### src/rtl/optical_byte_rx_pkg.sv
// ---------------------------------------------------------------------------
// optical_pkg
//   Types and constants shared by both ends of the optical audio link; the
//   transmitter on the other FPGA imports the same package.
//   - rx_state_e           : receiver FSM states
//   - DEFAULT_CLKS_PER_BIT : 25 MHz clock / 1 Mbit/s line rate
//   - IDLE_LEVEL           : level the line rests at between frames
//   - even_parity_ok()     : true when data plus parity bit has even weight
// ---------------------------------------------------------------------------
package optical_pkg;

  typedef enum logic [2:0] {
    IDLE   = 3'd0,
    START  = 3'd1,
    DATA   = 3'd2,
    PARITY = 3'd3,
    STOP   = 3'd4,
    BREAK  = 3'd5
  } rx_state_e;

  localparam int   DEFAULT_CLKS_PER_BIT = 25;
  localparam logic IDLE_LEVEL           = 1'b1;

  function automatic logic even_parity_ok(input logic [7:0] data, input logic par);
    return (^{data, par}) == 1'b0;
  endfunction

endpackage

### src/rtl/optical_byte_rx_if.sv
// ---------------------------------------------------------------------------
// optical_byte_rx_if
//   Line input and byte/status outputs of the optical byte receiver.
//   Parameter COUNT_W : width of byte_count_out.
//   Signals:
//     rx_in           raw optical line (idle high, asynchronous)
//     data_out[7:0]   last good byte
//     valid_out       one-cycle strobe, data_out is new
//     framing_err_out one-cycle strobe, stop bit sampled low
//     parity_err_out  one-cycle strobe, parity mismatch
//     byte_count_out  saturating count of good bytes
//     busy_out        receiver is not idle
//   Modports: master = receiver, slave = line driver / byte consumer.
// ---------------------------------------------------------------------------
interface optical_byte_rx_if #(
  parameter int COUNT_W = 16
);
  logic               rx_in;
  logic [7:0]         data_out;
  logic               valid_out;
  logic               framing_err_out;
  logic               parity_err_out;
  logic [COUNT_W-1:0] byte_count_out;
  logic               busy_out;

  modport master (
    input  rx_in,
    output data_out, valid_out, framing_err_out, parity_err_out,
           byte_count_out, busy_out
  );

  modport slave (
    output rx_in,
    input  data_out, valid_out, framing_err_out, parity_err_out,
           byte_count_out, busy_out
  );
endinterface

### src/rtl/optical_byte_rx_sync_2ff.sv
// ---------------------------------------------------------------------------
// sync_2ff
//   1-bit two-flop synchronizer for the asynchronous photodiode line.
//   Both flops preset to the idle line level while reset is asserted, so a
//   reset never looks like a falling start edge.
//   Ports:
//     clk_in   : destination clock
//     rst_n_in : asynchronous active-low reset (presets flops to 1)
//     d_in     : asynchronous input
//     q_out    : synchronized output, 2 cycles of latency
// ---------------------------------------------------------------------------
module sync_2ff
  import optical_pkg::*;
(
  input  logic clk_in,
  input  logic rst_n_in,
  input  logic d_in,
  output logic q_out
);

  logic [1:0] stage_reg;

  always_ff @(posedge clk_in or negedge rst_n_in) begin
    if (!rst_n_in) begin
      stage_reg <= {2{IDLE_LEVEL}};
    end else begin
      stage_reg <= {stage_reg[0], d_in};
    end
  end

  assign q_out = stage_reg[1];

endmodule

### src/rtl/optical_byte_rx.sv
// ---------------------------------------------------------------------------
// optical_byte_rx
//   Receive end of the optical audio link. Recovers 8-bit asynchronous
//   serial frames (start, d0..d7 LSB first, [parity], stop) from the
//   photodiode line, presents each good byte with a one-cycle valid strobe
//   and keeps a saturating count of good bytes for the debug display.
//
//   Parameters:
//     CLKS_PER_BIT : clock cycles per serial bit (>= 4)
//     COUNT_W      : width of the good-byte counter
//   Ports:
//     clk_in   : system clock
//     rst_n_in : asynchronous active-low reset
//     bus      : optical_byte_rx_if.master (rx_in in; data/strobes/count/busy out)
//
//   Build option:
//     OPTICAL_RX_PARITY_EN - frames carry an even-parity bit after d7 and
//                            parity_err_out is live; otherwise there is no
//                            parity bit and parity_err_out is tied low.
// ---------------------------------------------------------------------------
module optical_byte_rx
  import optical_pkg::*;
#(
  parameter int CLKS_PER_BIT = DEFAULT_CLKS_PER_BIT,
  parameter int COUNT_W      = 16
) (
  input  logic                clk_in,
  input  logic                rst_n_in,
  optical_byte_rx_if.master   bus
);

  localparam int CNT_W = $clog2(CLKS_PER_BIT);
  localparam logic [CNT_W-1:0]   HALF_CNT  = CNT_W'(CLKS_PER_BIT / 2);
  localparam logic [CNT_W-1:0]   LAST_CNT  = CNT_W'(CLKS_PER_BIT - 1);
  localparam logic [COUNT_W-1:0] COUNT_MAX = {COUNT_W{1'b1}};

  logic rx_s;

  sync_2ff u_sync (
    .clk_in   (clk_in),
    .rst_n_in (rst_n_in),
    .d_in     (bus.rx_in),
    .q_out    (rx_s)
  );

  rx_state_e          state_reg,   state_next;
  logic [CNT_W-1:0]   cnt_reg,     cnt_next;
  logic [7:0]         shift_reg,   shift_next;
  logic [2:0]         bit_idx_reg, bit_idx_next;
  logic [7:0]         data_reg,    data_next;
  logic [COUNT_W-1:0] count_reg,   count_next;
  logic               valid_reg,   valid_next;
  logic               ferr_reg,    ferr_next;
  logic               parity_ok;
`ifdef OPTICAL_RX_PARITY_EN
  logic               par_reg,     par_next;
  logic               perr_reg,    perr_next;

  assign parity_ok = even_parity_ok(shift_reg, par_reg);
`else
  assign parity_ok = 1'b1;
`endif

  // State register. Reset parks the FSM in BREAK so it only enters IDLE
  // once the synchronized line has been seen high.
  always_ff @(posedge clk_in or negedge rst_n_in) begin
    if (!rst_n_in) begin
      state_reg   <= BREAK;
      cnt_reg     <= '0;
      shift_reg   <= '0;
      bit_idx_reg <= '0;
      data_reg    <= '0;
      count_reg   <= '0;
      valid_reg   <= 1'b0;
      ferr_reg    <= 1'b0;
`ifdef OPTICAL_RX_PARITY_EN
      par_reg     <= 1'b0;
      perr_reg    <= 1'b0;
`endif
    end else begin
      state_reg   <= state_next;
      cnt_reg     <= cnt_next;
      shift_reg   <= shift_next;
      bit_idx_reg <= bit_idx_next;
      data_reg    <= data_next;
      count_reg   <= count_next;
      valid_reg   <= valid_next;
      ferr_reg    <= ferr_next;
`ifdef OPTICAL_RX_PARITY_EN
      par_reg     <= par_next;
      perr_reg    <= perr_next;
`endif
    end
  end

  // Next-state and output logic. The bit-period counter free-runs by default
  // and is cleared at every sample point, so each sample lands exactly one
  // bit period after the previous one.
  always_comb begin
    state_next   = state_reg;
    cnt_next     = cnt_reg + 1'b1;
    shift_next   = shift_reg;
    bit_idx_next = bit_idx_reg;
    data_next    = data_reg;
    count_next   = count_reg;
    valid_next   = 1'b0;
    ferr_next    = 1'b0;
`ifdef OPTICAL_RX_PARITY_EN
    par_next     = par_reg;
    perr_next    = 1'b0;
`endif

    case (state_reg)
      IDLE: begin
        cnt_next = '0;
        if (rx_s != IDLE_LEVEL) begin
          state_next = START;
        end
      end

      START: begin
        // Mid-start-bit check rejects short low glitches.
        if (cnt_reg == HALF_CNT) begin
          cnt_next = '0;
          if (rx_s == IDLE_LEVEL) begin
            state_next = IDLE;
          end else begin
            state_next   = DATA;
            bit_idx_next = '0;
          end
        end
      end

      DATA: begin
        if (cnt_reg == LAST_CNT) begin
          cnt_next     = '0;
          // LSB arrives first, so shifting in at the MSB leaves d0 at bit 0.
          shift_next   = {rx_s, shift_reg[7:1]};
          bit_idx_next = bit_idx_reg + 1'b1;
          if (bit_idx_reg == 3'd7) begin
`ifdef OPTICAL_RX_PARITY_EN
            state_next = PARITY;
`else
            state_next = STOP;
`endif
          end
        end
      end

`ifdef OPTICAL_RX_PARITY_EN
      PARITY: begin
        if (cnt_reg == LAST_CNT) begin
          cnt_next   = '0;
          par_next   = rx_s;
          state_next = STOP;
        end
      end
`endif

      STOP: begin
        if (cnt_reg == LAST_CNT) begin
          cnt_next = '0;
          if (rx_s != IDLE_LEVEL) begin
            // Framing error wins over parity; BREAK stops a stuck-low line
            // from being decoded as an endless run of zero frames.
            ferr_next  = 1'b1;
            state_next = BREAK;
          end else if (!parity_ok) begin
`ifdef OPTICAL_RX_PARITY_EN
            perr_next  = 1'b1;
`endif
            state_next = IDLE;
          end else begin
            data_next  = shift_reg;
            valid_next = 1'b1;
            if (count_reg != COUNT_MAX) begin
              count_next = count_reg + 1'b1;
            end
            state_next = IDLE;
          end
        end
      end

      BREAK: begin
        cnt_next = '0;
        if (rx_s == IDLE_LEVEL) begin
          state_next = IDLE;
        end
      end

      default: begin
        state_next = BREAK;
      end
    endcase
  end

  assign bus.data_out        = data_reg;
  assign bus.valid_out       = valid_reg;
  assign bus.framing_err_out = ferr_reg;
  assign bus.byte_count_out  = count_reg;
  assign bus.busy_out        = (state_reg != IDLE);
`ifdef OPTICAL_RX_PARITY_EN
  assign bus.parity_err_out  = perr_reg;
`else
  assign bus.parity_err_out  = 1'b0;
`endif

endmodule

### src/flat_wrapper.sv
// flat-port wrapper written by rule: the top's interface ports become plain ports
module optical_byte_rx_flat import optical_pkg::*;
#(
  parameter int CLKS_PER_BIT = DEFAULT_CLKS_PER_BIT,
  parameter int COUNT_W      = 16
)
  (clk_in, rst_n_in, bus_rx_in, bus_data_out, bus_valid_out, bus_framing_err_out, bus_parity_err_out, bus_byte_count_out, bus_busy_out);
  optical_byte_rx_if #(.COUNT_W(COUNT_W)) bus_i ();
  input  logic clk_in;
  input  logic rst_n_in;
  input wire logic [$bits(bus_i.rx_in)-1:0] bus_rx_in;
  output wire logic [$bits(bus_i.data_out)-1:0] bus_data_out;
  output wire logic [$bits(bus_i.valid_out)-1:0] bus_valid_out;
  output wire logic [$bits(bus_i.framing_err_out)-1:0] bus_framing_err_out;
  output wire logic [$bits(bus_i.parity_err_out)-1:0] bus_parity_err_out;
  output wire logic [$bits(bus_i.byte_count_out)-1:0] bus_byte_count_out;
  output wire logic [$bits(bus_i.busy_out)-1:0] bus_busy_out;
  assign bus_i.rx_in = bus_rx_in;
  assign bus_data_out = bus_i.data_out;
  assign bus_valid_out = bus_i.valid_out;
  assign bus_framing_err_out = bus_i.framing_err_out;
  assign bus_parity_err_out = bus_i.parity_err_out;
  assign bus_byte_count_out = bus_i.byte_count_out;
  assign bus_busy_out = bus_i.busy_out;
  optical_byte_rx #(.CLKS_PER_BIT(CLKS_PER_BIT), .COUNT_W(COUNT_W)) u_core (.clk_in(clk_in), .rst_n_in(rst_n_in), .bus(bus_i));
endmodule
### config.mk
export PLATFORM = ihp-sg13g2
export DESIGN_NAME = optical_byte_rx_flat
export DESIGN_NICKNAME = d
export VERILOG_FILES = /design/src/rtl/optical_byte_rx_pkg.sv /design/src/rtl/optical_byte_rx_if.sv /design/src/rtl/optical_byte_rx_sync_2ff.sv /design/src/rtl/optical_byte_rx.sv /design/src/flat_wrapper.sv
export SDC_FILE = /design/constraint.sdc
export NUM_CORES = 1
export LEC_CHECK = 0
export BUFFER_PORTS_ARGS = -buffer_cell sg13g2_buf_2
export CORE_ASPECT_RATIO = 1.1
export CORE_MARGIN = 22
export CORE_UTILIZATION = 56
export CTS_BUF_LIST = sg13g2_buf_8 sg13g2_buf_16
export CTS_CLUSTER_DIAMETER = 30
export DETAILED_ROUTE_END_ITERATION = 10
export GPL_ROUTABILITY_DRIVEN = 1
export HOLD_SLACK_MARGIN = 0.15
export PLACE_DENSITY = 0.78
export SLEW_MARGIN = 10
export SYNTH_ARGS = -nofsm -noshare
export SYNTH_HDL_FRONTEND = slang
export SYNTH_SLANG_ARGS = --single-unit
### constraint.sdc
create_clock -name clk_in -period 1.5 [get_ports clk_in]
set_input_delay 0.45 -clock clk_in [delete_from_list [all_inputs] [get_ports clk_in]]
set_output_delay 0.45 -clock clk_in [all_outputs]
set_load 0.02 [all_outputs]
==> flow_metrics.py, run 1 <==
metrics = {
    "global_route": {
        "grt_overflow": 0,
        "grt_max_degree": 9,
        "grt_use_total": 0.05418,
        "grt_antenna_before_repair": 0,
        "grt_pass1_vias": 1530,
        "grt_pass1_wl_um": 9864,
    },
    "power_and_ir_drop": {
        "power.leakage_nw": 162.1,
        "power_per_cell_area_nw_per_um2": 658.3,
        "irDropWorstVdd_mv": 3.666,
    },
    "sta": {
        "final_max_slew_viol_count": 0,
        "drv_fanout": 0,
        "min_period_ns": 1.374,
        "hold_viol": 0,
        "fin_worst_skew_ns": 0.002423,
        "tightest_slew_ns": 0.2439,
        "finalSetupViolCount": 0,
        "post-route-period-util": 0.9158,
        "max_freq_ghz": 0.7280,
        "rsz0062_at_grt": "no",
        "worst_slack_ns": 0.1263,
        "tns_ns": 0,
        "max_slew_margin": 0.9027,
    },
    "synth": {
        "syn_area_um2": 3839,
        "ys_seq_elements": 47,
        "avgSynthCellArea_um2": 20.31,
        "synth.most_common_cell": "dfrbpq_1",
        "synth_nets": 192,
        "synth-main-ff-cell": "dfrbpq_1",
        "synth_common_cells": "dfrbpq_1 (47), mux2_1 (17), o21ai_1 (14)",
        "synth_cell_type_count": 29,
        "synth_warnings": 1,
        "netlist_top_cells_area": "dfrbpq_1 (60%), mux2_1 (8.0%), xnor2_1 (4.2%), o21ai_1 (3.3%), nand3_1 (3.1%)",
        "yosysTopAreaCell": "dfrbpq_1",
        "synthDominantCellAreaShare": 0.5997,
        "ys_seq_area_frac": 0.5997,
        "synthCells": 189,
    },
    "worst_setup_path": {
        "cp_slowest_stage_delay_ns": 0.25,
        "critical_path_required_ns": 1.55,
        "path_buf_inv": 0,
        "crit_chain": "and4_2 > nand4_1 > nor4_2 > and2_1 > mux2_1",
        "critPathLaunchType": "flip-flop",
        "crit_family": "simple AND/OR/NAND/NOR gates",
        "slowest_stage": "nand4_1",
        "critPathMaxFanout": 5,
        "crit_type": "flip-flop to flip-flop",
        "crit_arrival_ns": 1.43,
        "endpoint_kind": "flip-flop",
    },
    "floorplan": {
        "die_height_um": 130.8,
        "floorplan.initialDensity": 0.5865,
        "rows": 22,
        "core_area_um2": 6546,
        "num_tap_cells": 0,
        "io_pins": 31,
        "die-area_um2": 16090,
        "chipWidth_um": 122.9,
    },
    "placed_design": {
        "dp_slack_ns": 0.08131,
        "place.gp.congestion": 0.5145,
        "placed_cells": 230,
        "dp_hpwl_um": 4821,
        "numPortBuffers": 29,
    },
    "cts": {
        "htree_levels": 3,
        "postCtsHoldBufs": 0,
        "postCtsSetupRepairBufs": 0,
        "cts_made_buffers": 9,
        "clk_latency_ns": 0.17,
        "path_clk_slew_ns": 0.03,
        "cts_buffer_depth": 2,
        "cts_tree": "built",
        "clockRootBuffer": "buf_8",
        "cts_sinks": 47,
        "cts_resized": 0,
    },
    "route": {
        "drt_wl_total_um": 6162,
        "dr.pass1.iters": 4,
        "vias": 1500,
        "drtAntennaViolNets": 0,
        "drt-initial-drc-count": 89,
        "viasPerCell": 6.224,
        "wire_per_inst_um": 25.57,
        "drc": 0,
    },
    "finish": {
        "final_cells": 241,
        "diodes": 0,
        "drive_gt1_frac": 0.1909,
        "largest_register_ff_count": 16,
        "fin_util": 0.6713,
        "area_growth_pct": 14.46,
        "final_nets": 245,
    },
    "job": {
        "drv_cap": 0,
    },
    "run_status": {
        "status": "complete, no violations",
    },
    "hold_path": {
        "hp-class": "flip-flop to flip-flop",
    },
}
## routing by layer
metal	part of all wire	wire length, µm	GRT usage	up-vias
Metal1	-	-	-	805
Metal2	0.59	3606	0.1508	678
Metal3	0.40	2452	0.07577	17
Metal4	0.017	103	0.0002910	0
Metal5	0	0	0	-
## kinds of logic after synthesis
logic type                count (synthesis)  synth area share
AOI/OAI and AO/OA                        27           0.06613
DFF                                      47            0.5997
and+or+nand+nor                          70            0.1734
muxes                                    17           0.08034
xor gates and xnor gates                 13           0.04915
buffers and inverters                    14           0.02930
other                                     1          0.001890
## where the power goes
| part | switching (W) | internal, W |
|---|---|---|
| Clock | 0.000295 | 0.000442 |
| Sequential | 0.0000562 | 0.00182 |
| Combinational | 0.000163 | 0.000118 |
| Total | 0.000514 | 0.00238 |
## final timing paths
kind | start | to | slack [ns] | cells past startpoint
setup reg to reg | u_core.bus.byte_count_out[0] | u_core.bus.byte_count_out[14] | 0.13 | 5
max in group asynchronous | rst_n_in | u_core.bus.byte_count_out[11] | 0.62 | 3
hold / removal | u_core.u_sync.stage_reg[0] | u_core.u_sync.stage_reg[1] | 0.19 | 0
hold reg to reg | u_core.u_sync.stage_reg[0] | u_core.u_sync.stage_reg[1] | 0.19 | 0
min in group asynchronous | rst_n_in | u_core.bus.data_out[7] | 0.58 | 2
setup / recovery | u_core.bus.byte_count_out[0] | u_core.bus.byte_count_out[14] | 0.13 | 5
## cells in the final DEF, fill, tap and decap left out, types with 4 or more instances in the layout
cell and n:
dfrbpq_1 47, buf_2 32, mux2_1 17, buf_1 16
o21ai_1 14, nand3_1 13, xnor2_1 11, nand2_1 10
inv_1 9, nor2_1 9, a21oi_1 9, buf_8 9
and2_1 7, nand2b_1 7, nand4_1 5, nor3_1 4
## worst reg2reg max path, delay by kind of cell (launching register included)
family	cells	stage delay (ns)
DFF	1	0.23
and+or+nand+nor	4	0.87
muxes	1	0.16
## layout make-up
type / instances / area, µm²
fill: 308 / 2152
sequential: 47 / 2302
clock inverter: 1 / 5.443
clock buffer: 9 / 212.3
tie: 1 / 7.258
inverter: 8 / 43.55
timing repair buffer: 48 / 406.4
multi-input combinational: 127 / 1417
## metrics by stage
stage               power (W)  instance area [µm²]  hold WS [ns]
detailed placement   0.002171                 4168        0.1871
floorplan            0.002086                 3839        0.1836
global route         0.002988                 4394        0.1996
finish               0.002893                 4394        0.1944
CTS                  0.002910                 4385        0.1949
global placement     0.002159                 4168        0.1858
(Power assumes the default switching activity.)
==> run 2: changes to the inputs <==
--- a/config.mk
+++ b/config.mk
@@ -5,16 +5,19 @@
 export SDC_FILE = /design/constraint.sdc
 export NUM_CORES = 1
 export LEC_CHECK = 0
+export ABC_CLOCK_PERIOD_IN_PS = 1500
 export BUFFER_PORTS_ARGS = -buffer_cell sg13g2_buf_2
 export CORE_ASPECT_RATIO = 1.1
 export CORE_MARGIN = 22
 export CORE_UTILIZATION = 56
 export CTS_BUF_LIST = sg13g2_buf_8 sg13g2_buf_16
 export CTS_CLUSTER_DIAMETER = 30
+export CTS_CLUSTER_SIZE = 8
 export DETAILED_ROUTE_END_ITERATION = 10
 export GPL_ROUTABILITY_DRIVEN = 1
 export HOLD_SLACK_MARGIN = 0.15
 export PLACE_DENSITY = 0.78
+export SETUP_SLACK_MARGIN = 0.3
 export SLEW_MARGIN = 10
 export SYNTH_ARGS = -nofsm -noshare
 export SYNTH_HDL_FRONTEND = slang
==> run 2 against run 1 <==
Routed wire length increased by 9.0%. Die area did not move. Sequential power is essentially flat. Flip-flop and latch count did not move. Worst hold slack better by 0.0024 ns. Maximum frequency increased by 12%. Critical endpoint unchanged. Sequential share of layout area decreased by 3.2 points. Via count grew 12%. Critical path type unchanged. Critical path depth rose by 2. Worst setup slack better by 0.15 ns. Global-route usage increased by 0.32 points. First-iteration DRC count is 58% higher.
==> flow_metrics.py, run 2 (same netlist as run 1, synthesis figures left out) <==
metrics = {
    "placed_design": {
        "place.gp.congestion": 0.5083,
        "placed_cells": 229,
        "numPortBuffers": 29,
        "dp_hpwl_um": 4598,
        "dpl_cell_area_um2": 4184,
    },
    "worst_setup_path": {
        "crit_arrival_ns": 1.28,
        "critical_path_required_ns": 1.55,
        "reg2reg_from": "u_core.cnt_reg[4]",
        "endpoint_kind": "flip-flop",
        "critPathLaunchType": "flip-flop",
        "r2r_setup_slack_ns": 0.28,
        "rr_endpoint": "u_core.bus.byte_count_out[14]",
        "critPathMaxFanout": 4,
        "crit_type": "flip-flop to flip-flop",
        "r2r_cells": 7,
    },
    "global_route": {
        "grt_pass1_wl_um": 10410,
        "grt_use_total": 0.05736,
        "grt_antenna_before_repair": 0,
        "grt_max_degree": 9,
        "grt_overflow": 0,
        "grt_pass1_vias": 1626,
    },
    "floorplan": {
        "floorplan.initialDensity": 0.5865,
        "io_pins": 31,
        "num_tap_cells": 0,
        "chipWidth_um": 122.9,
        "die-area_um2": 16090,
        "die_height_um": 130.8,
        "rows": 22,
        "core_area_um2": 6546,
    },
    "job": {
        "drv_cap": 0,
    },
    "cts": {
        "htree_levels": 3,
        "cts_made_buffers": 9,
        "clockRootBuffer": "buf_8",
        "path_clk_slew_ns": 0.03,
        "cts_buffer_depth": 2,
        "cts_tree": "built",
        "clk_latency_ns": 0.17,
        "cts_sinks": 47,
    },
    "sta": {
        "rsz0062_at_grt": "yes",
        "final_max_slew_viol_count": 0,
        "finalSetupViolCount": 0,
        "holdWs_ns": 0.1968,
        "max_freq_ghz": 0.8180,
        "fin_worst_skew_ns": 0.003547,
        "drv_fanout": 0,
        "post-route-period-util": 0.8150,
        "hold_viol": 0,
        "tightest_slew_ns": 0.2477,
        "max_slew_margin": 0.9012,
        "min_period_ns": 1.223,
        "tns_ns": 0,
    },
    "route": {
        "drt-initial-drc-count": 141,
        "wire_per_inst_um": 24.87,
        "drt_wl_total_um": 6716,
        "routed-wl-metal4_um": 317,
        "drc": 0,
        "drtAntennaViolNets": 0,
        "vias": 1680,
        "viasPerCell": 6.222,
        "dr.pass1.iters": 4,
        "wl_metal3_um": 2628,
        "wl_metal2_um": 3770,
    },
    "hold_path": {
        "whs_endpoint": "u_core.u_sync.stage_reg[1]",
        "hp-class": "flip-flop to flip-flop",
        "hold_path.startpoint": "u_core.u_sync.stage_reg[0]",
        "holdPathStages": 0,
    },
    "power_and_ir_drop": {
        "power_w": 0.003014,
        "power_per_cell_area_nw_per_um2": 638.0,
        "power.leakage_nw": 146.6,
        "irDropWorstVdd_mv": 5.145,
    },
    "finish": {
        "final_cells": 270,
        "final_cell_area_um2": 4725,
        "most-common-layout-cells": "buf_2 (36), dfrbpq_1 (36), buf_1 (29)",
        "drive_gt1_frac": 0.2815,
        "largest_register_ff_count": 16,
        "diodes": 0,
        "final_nets": 268,
        "n_fill_cell": 287,
        "area_growth_pct": 23.06,
    },
    "run_status": {
        "status": "complete, no violations",
    },
}
run 2: cell count changes in the layout (fill, tap and decap cells not counted), moves of 2 or more:
cell      previous run  this run
buf_1               16        29
dfrbpq_1            47        36
dfrbpq_2             0        11
buf_2               32        36
inv_1                9        13
buf_4                0         3
buf_8                9        12
inv_2                0         2
nor2b_1              3         1
nor2b_2              0         2
run 2: cell type report:
cell class                      instances  area (µm²)  share of cell area
Sequential cell                        47        2322              0.4916
Multi-Input combinational cell        127        1446              0.3061
Timing Repair Buffer                   71       651.4              0.1379
Clock buffer                            9       212.3             0.04493
Inverter                                8       47.17            0.009985
Clock inverter                          7       38.10            0.008065
Tie cell                                1       7.258            0.001536
run 2: worst max-delay path: stages (launching register included):
cell and delay [ns]:
dfrbpq_2 0.18, nor2b_2 0.11, nand3_1 0.11, buf_4 0.12, buf_2 0.08, nor4_2 0.20, and2_1 0.15, mux2_1 0.16
run 2: worst max path at each step:
stage	cells after the start	startpoint	to	slack [ns]
2_1_floorplan	5	u_core.bus.byte_count_out[2]	u_core.bus.byte_count_out[9]	0.25
3_3_place_gp	5	u_core.bus.byte_count_out[2]	u_core.bus.byte_count_out[9]	0.21
3_5_place_dp	5	u_core.bus.byte_count_out[2]	u_core.bus.byte_count_out[9]	0.17
4_1_cts	6	u_core.bus.byte_count_out[0]	u_core.bus.byte_count_out[14]	0.30
5_1_grt	7	u_core.cnt_reg[4]	u_core.bus.byte_count_out[14]	0.23
6_report	7	u_core.cnt_reg[4]	u_core.bus.byte_count_out[14]	0.28
run 2: layer usage:
metal,track usage,vias to the layer above,part of all wire
Metal2,0.1639,773,0.56
Metal4,0,0,0.047
Metal5,0,-,0
Metal3,0.07729,57,0.39
Metal1,-,850,-
run 2: repair_timing:
action,CTS,global route
pin swaps,7,7
hold buffers,0,0
gates resized for setup,7,19
setup buffers,15,10
endpoints found under the setup margin,30,37
run 2: report_power, final:
part	internal, W	switching, W
sequential	0.00183	0.0000539
combinational	0.000163	0.000201
clock	0.000455	0.000309
run 2: metrics by stage:
stage	util	setup WS (ns)
floorplan	-	0.2521
global route	0.7217	0.2297
global placement	0.6391	0.2137
finish	0.7217	0.2774
detailed placement	0.6391	0.1652
CTS	0.6993	0.2974
==> run 3: changes to the inputs <==
--- a/config.mk
+++ b/config.mk
@@ -5,11 +5,12 @@
 export SDC_FILE = /design/constraint.sdc
 export NUM_CORES = 1
 export LEC_CHECK = 0
-export ABC_CLOCK_PERIOD_IN_PS = 1500
+export ABC_AREA = 1
+export ABC_CLOCK_PERIOD_IN_PS = 1200
 export BUFFER_PORTS_ARGS = -buffer_cell sg13g2_buf_2
 export CORE_ASPECT_RATIO = 1.1
 export CORE_MARGIN = 22
-export CORE_UTILIZATION = 56
+export CORE_UTILIZATION = 57
 export CTS_BUF_LIST = sg13g2_buf_8 sg13g2_buf_16
 export CTS_CLUSTER_DIAMETER = 30
 export CTS_CLUSTER_SIZE = 8
==> constraint.sdc (replaced) <==
create_clock -name clk_in -period 1.2 [get_ports clk_in]
set_input_delay 0.36 -clock clk_in [delete_from_list [all_inputs] [get_ports clk_in]]
set_output_delay 0.36 -clock clk_in [all_outputs]
set_load 0.02 [all_outputs]
==> run 3 against run 2 <==
The flow now finishes with violations (negative setup slack). Non-clock buffer count rose by 41. Worst hold slack got worse by 0.0035 ns. Design area rose by 27%. Clock skew rose by 0.0030 ns. Combinational power rose by 97%. Clock power rose by 29%. First-iteration DRC count rose by 5.0%. Routed wire length rose by 45%. Via count rose by 34%. Sequential power rose by 23%. Utilization rose by 14 points.
==> flow_metrics.py, run 3 <==
metrics = {
    "synth": {
        "avgSynthCellArea_um2": 15.96,
        "synth.most_common_cell": "nand2_1",
        "synth_common_cells": "nand2_1 (49), dfrbpq_1 (47), inv_1 (35)",
        "synthDominantCellAreaShare": 0.5701,
        "yosysTopAreaCell": "dfrbpq_1",
        "synthCells": 253,
        "ys_seq_area_frac": 0.5701,
        "synth_warnings": 1,
        "syn_area_um2": 4039,
        "synth_cell_type_count": 21,
        "synth_nets": 256,
        "netlist_top_cells_area": "dfrbpq_1 (57%), nand2_1 (8.8%), o21ai_1 (4.9%), inv_1 (4.7%), nand3_1 (4.5%)",
        "ys_seq_elements": 47,
        "synth-main-ff-cell": "dfrbpq_1",
    },
    "worst_setup_path": {
        "cp_slowest_stage_delay_ns": 0.20,
        "critPathMaxFanout": 3,
        "crit_arrival_ns": 1.75,
        "endpoint_kind": "flip-flop",
        "critPathLaunchType": "flip-flop",
        "critPathLaunch": "u_core.bus.byte_count_out[3]",
        "path_buf_inv": 5,
        "crit_type": "flip-flop to flip-flop",
        "reg2reg_from": "u_core.bus.byte_count_out[3]",
        "crit_chain": "inv_2 > nor3_2 > nand4_1 > buf_2 > nor3_2 > nand3_1 > nor3_2 > buf_1 > buf_1 > buf_1 > a21oi_1 > nand2b_1 > nand2_2",
        "critical_path_required_ns": 1.26,
        "slowest_stage": "dfrbpq_2",
        "crit_family": "simple AND/OR/NAND/NOR gates",
    },
    "sta": {
        "tns_ns": -6.717,
        "max_freq_ghz": 0.5939,
        "worst_slack_ns": -0.4839,
        "min_period_ns": 1.684,
        "drv_fanout": 0,
        "rsz0062_at_grt": "yes",
        "final_max_slew_viol_count": 0,
        "post-route-period-util": 1.403,
        "finalSetupViolCount": 16,
        "tightest_slew_ns": 0.2365,
        "max_slew_margin": 0.9057,
        "fin_worst_skew_ns": 0.006527,
        "holdWs_ns": 0.1933,
        "hold_viol": 0,
    },
    "cts": {
        "cts_tree": "built",
        "cts_buffer_depth": 2,
        "clk_latency_ns": 0.18,
        "path_clk_slew_ns": 0.03,
        "htree_levels": 3,
        "cts_sinks": 47,
        "postCtsHoldBufs": 0,
        "clockRootBuffer": "buf_8",
        "cts_made_buffers": 9,
    },
    "global_route": {
        "grt_overflow": 0,
        "grt_pass1_vias": 2038,
        "grt_max_degree": 9,
        "grt_pass1_wl_um": 12840,
        "grt_antenna_before_repair": 0,
        "grt_use_total": 0.07080,
    },
    "route": {
        "dr.pass1.iters": 4,
        "viasPerCell": 6.008,
        "drtAntennaViolNets": 0,
        "drt_wl_total_um": 9728,
        "drt-initial-drc-count": 148,
        "wl_metal2_um": 5713,
        "wl_metal3_um": 3339,
        "routed-wl-metal4_um": 675,
        "drc": 0,
        "wire_per_inst_um": 25.94,
        "vias": 2253,
    },
    "floorplan": {
        "chipWidth_um": 124.3,
        "num_tap_cells": 0,
        "die-area_um2": 16440,
        "io_pins": 31,
        "die_height_um": 132.3,
        "floorplan.initialDensity": 0.5795,
        "core_area_um2": 6969,
        "rows": 23,
    },
    "placed_design": {
        "dp_hpwl_um": 5419,
        "dpl_cell_area_um2": 4629,
        "place.gp.congestion": 0.4969,
        "numPortBuffers": 29,
    },
    "finish": {
        "n_fill_cell": 200,
        "area_growth_pct": 48.61,
        "most-common-layout-cells": "buf_1 (45), buf_8 (35), buf_2 (32)",
        "final_nets": 373,
        "drive_gt1_frac": 0.4107,
        "largest_register_ff_count": 16,
        "final_common_cell": "buf_1",
        "register_area_um2": 2332,
        "diodes": 0,
        "multi_input_area_um2": 1608,
        "final_cell_area_um2": 6002,
    },
    "run_status": {
        "status": "finished, violations left",
        "violations": "negative setup slack",
    },
    "job": {
        "drv_cap": 0,
    },
    "hold_path": {
        "hold_path.startpoint": "u_core.u_sync.stage_reg[0]",
        "hp-class": "flip-flop to flip-flop",
    },
    "power_and_ir_drop": {
        "irDropWorstVdd_mv": 14.13,
        "power_w": 0.004026,
        "power.leakage_nw": 128.5,
        "power_per_cell_area_nw_per_um2": 670.8,
    },
}
[run 3: cell types whose count changed in the layout (fill, tap and decap cells not counted), moves of 7 or more]
cell	change
buf_1	+16
mux2_1	-16
o21ai_1	+8
inv_1	+16
nand2_2	+30
buf_8	+23
buf_16	+7
inv_2	+7
nand2_1	+21
nor2_2	+8
and2_1	-7
nand3_1	+7
[run 3: final cells by class]
cell class | count | area share
Timing Repair Buffer | 112 | 0.2627
Clock inverter | 7 | 0.006348
Tie cell | 1 | 0.001209
Sequential cell | 47 | 0.3885
Multi-Input combinational cell | 164 | 0.2678
Inverter | 35 | 0.03809
Clock buffer | 9 | 0.03537
[run 3: power by group]
group	internal [W]	switching, W
Clock	0.000569	0.000416
Sequential	0.00227	0.0000570
Combinational	0.000292	0.000424
[run 3: worst paths after layout]
path | endpoint | slack [ns] | cells past startpoint
max | u_core.bus.byte_count_out[13] | -0.48 | 13
min | u_core.u_sync.stage_reg[1] | 0.19 | 0
max reg2reg | u_core.bus.byte_count_out[13] | -0.48 | 13
min reg2reg | u_core.u_sync.stage_reg[1] | 0.19 | 0
max in group asynchronous | u_core.bus.byte_count_out[9] | 0.49 | 3
min in group asynchronous | u_core.bus.data_out[7] | 0.39 | 1
[run 3: stage by stage]
step | setup slack, ns | util | cells
floorplan | -0.5625 | - | 253
finish | -0.4839 | 0.8612 | 375
global route | -0.6371 | 0.8612 | 375
CTS | -0.1835 | 0.7943 | 360
global placement | -0.1810 | 0.6642 | 320
detailed placement | -0.2572 | 0.6642 | 320
[run 3: logic make-up after synthesis]
family | share of synthesized area
and+or+nand+nor | 0.2556
muxes | 0.004492
AOI/OAI and AO/OA | 0.06963
other | 0.001797
DFF | 0.5701
xor gates and xnor gates | 0.03594
buffers and inverters | 0.06244
[run 3: routing by layer]
layer,GRT usage,up-vias,share of wire
Metal5,0,-,0
Metal4,0,0,0.069
Metal3,0.09359,112,0.34
Metal2,0.2046,1052,0.59
Metal1,-,1089,-
[run 3: what timing repair did]
item                                   4_1_cts  5_1_grt
pin swaps                                   21       11
endpoints found under the hold margin        0        0
setup buffers                               24       15
cloned                                       0        0
setup endpoints to repair                   54       57
resized for setup                           83       41
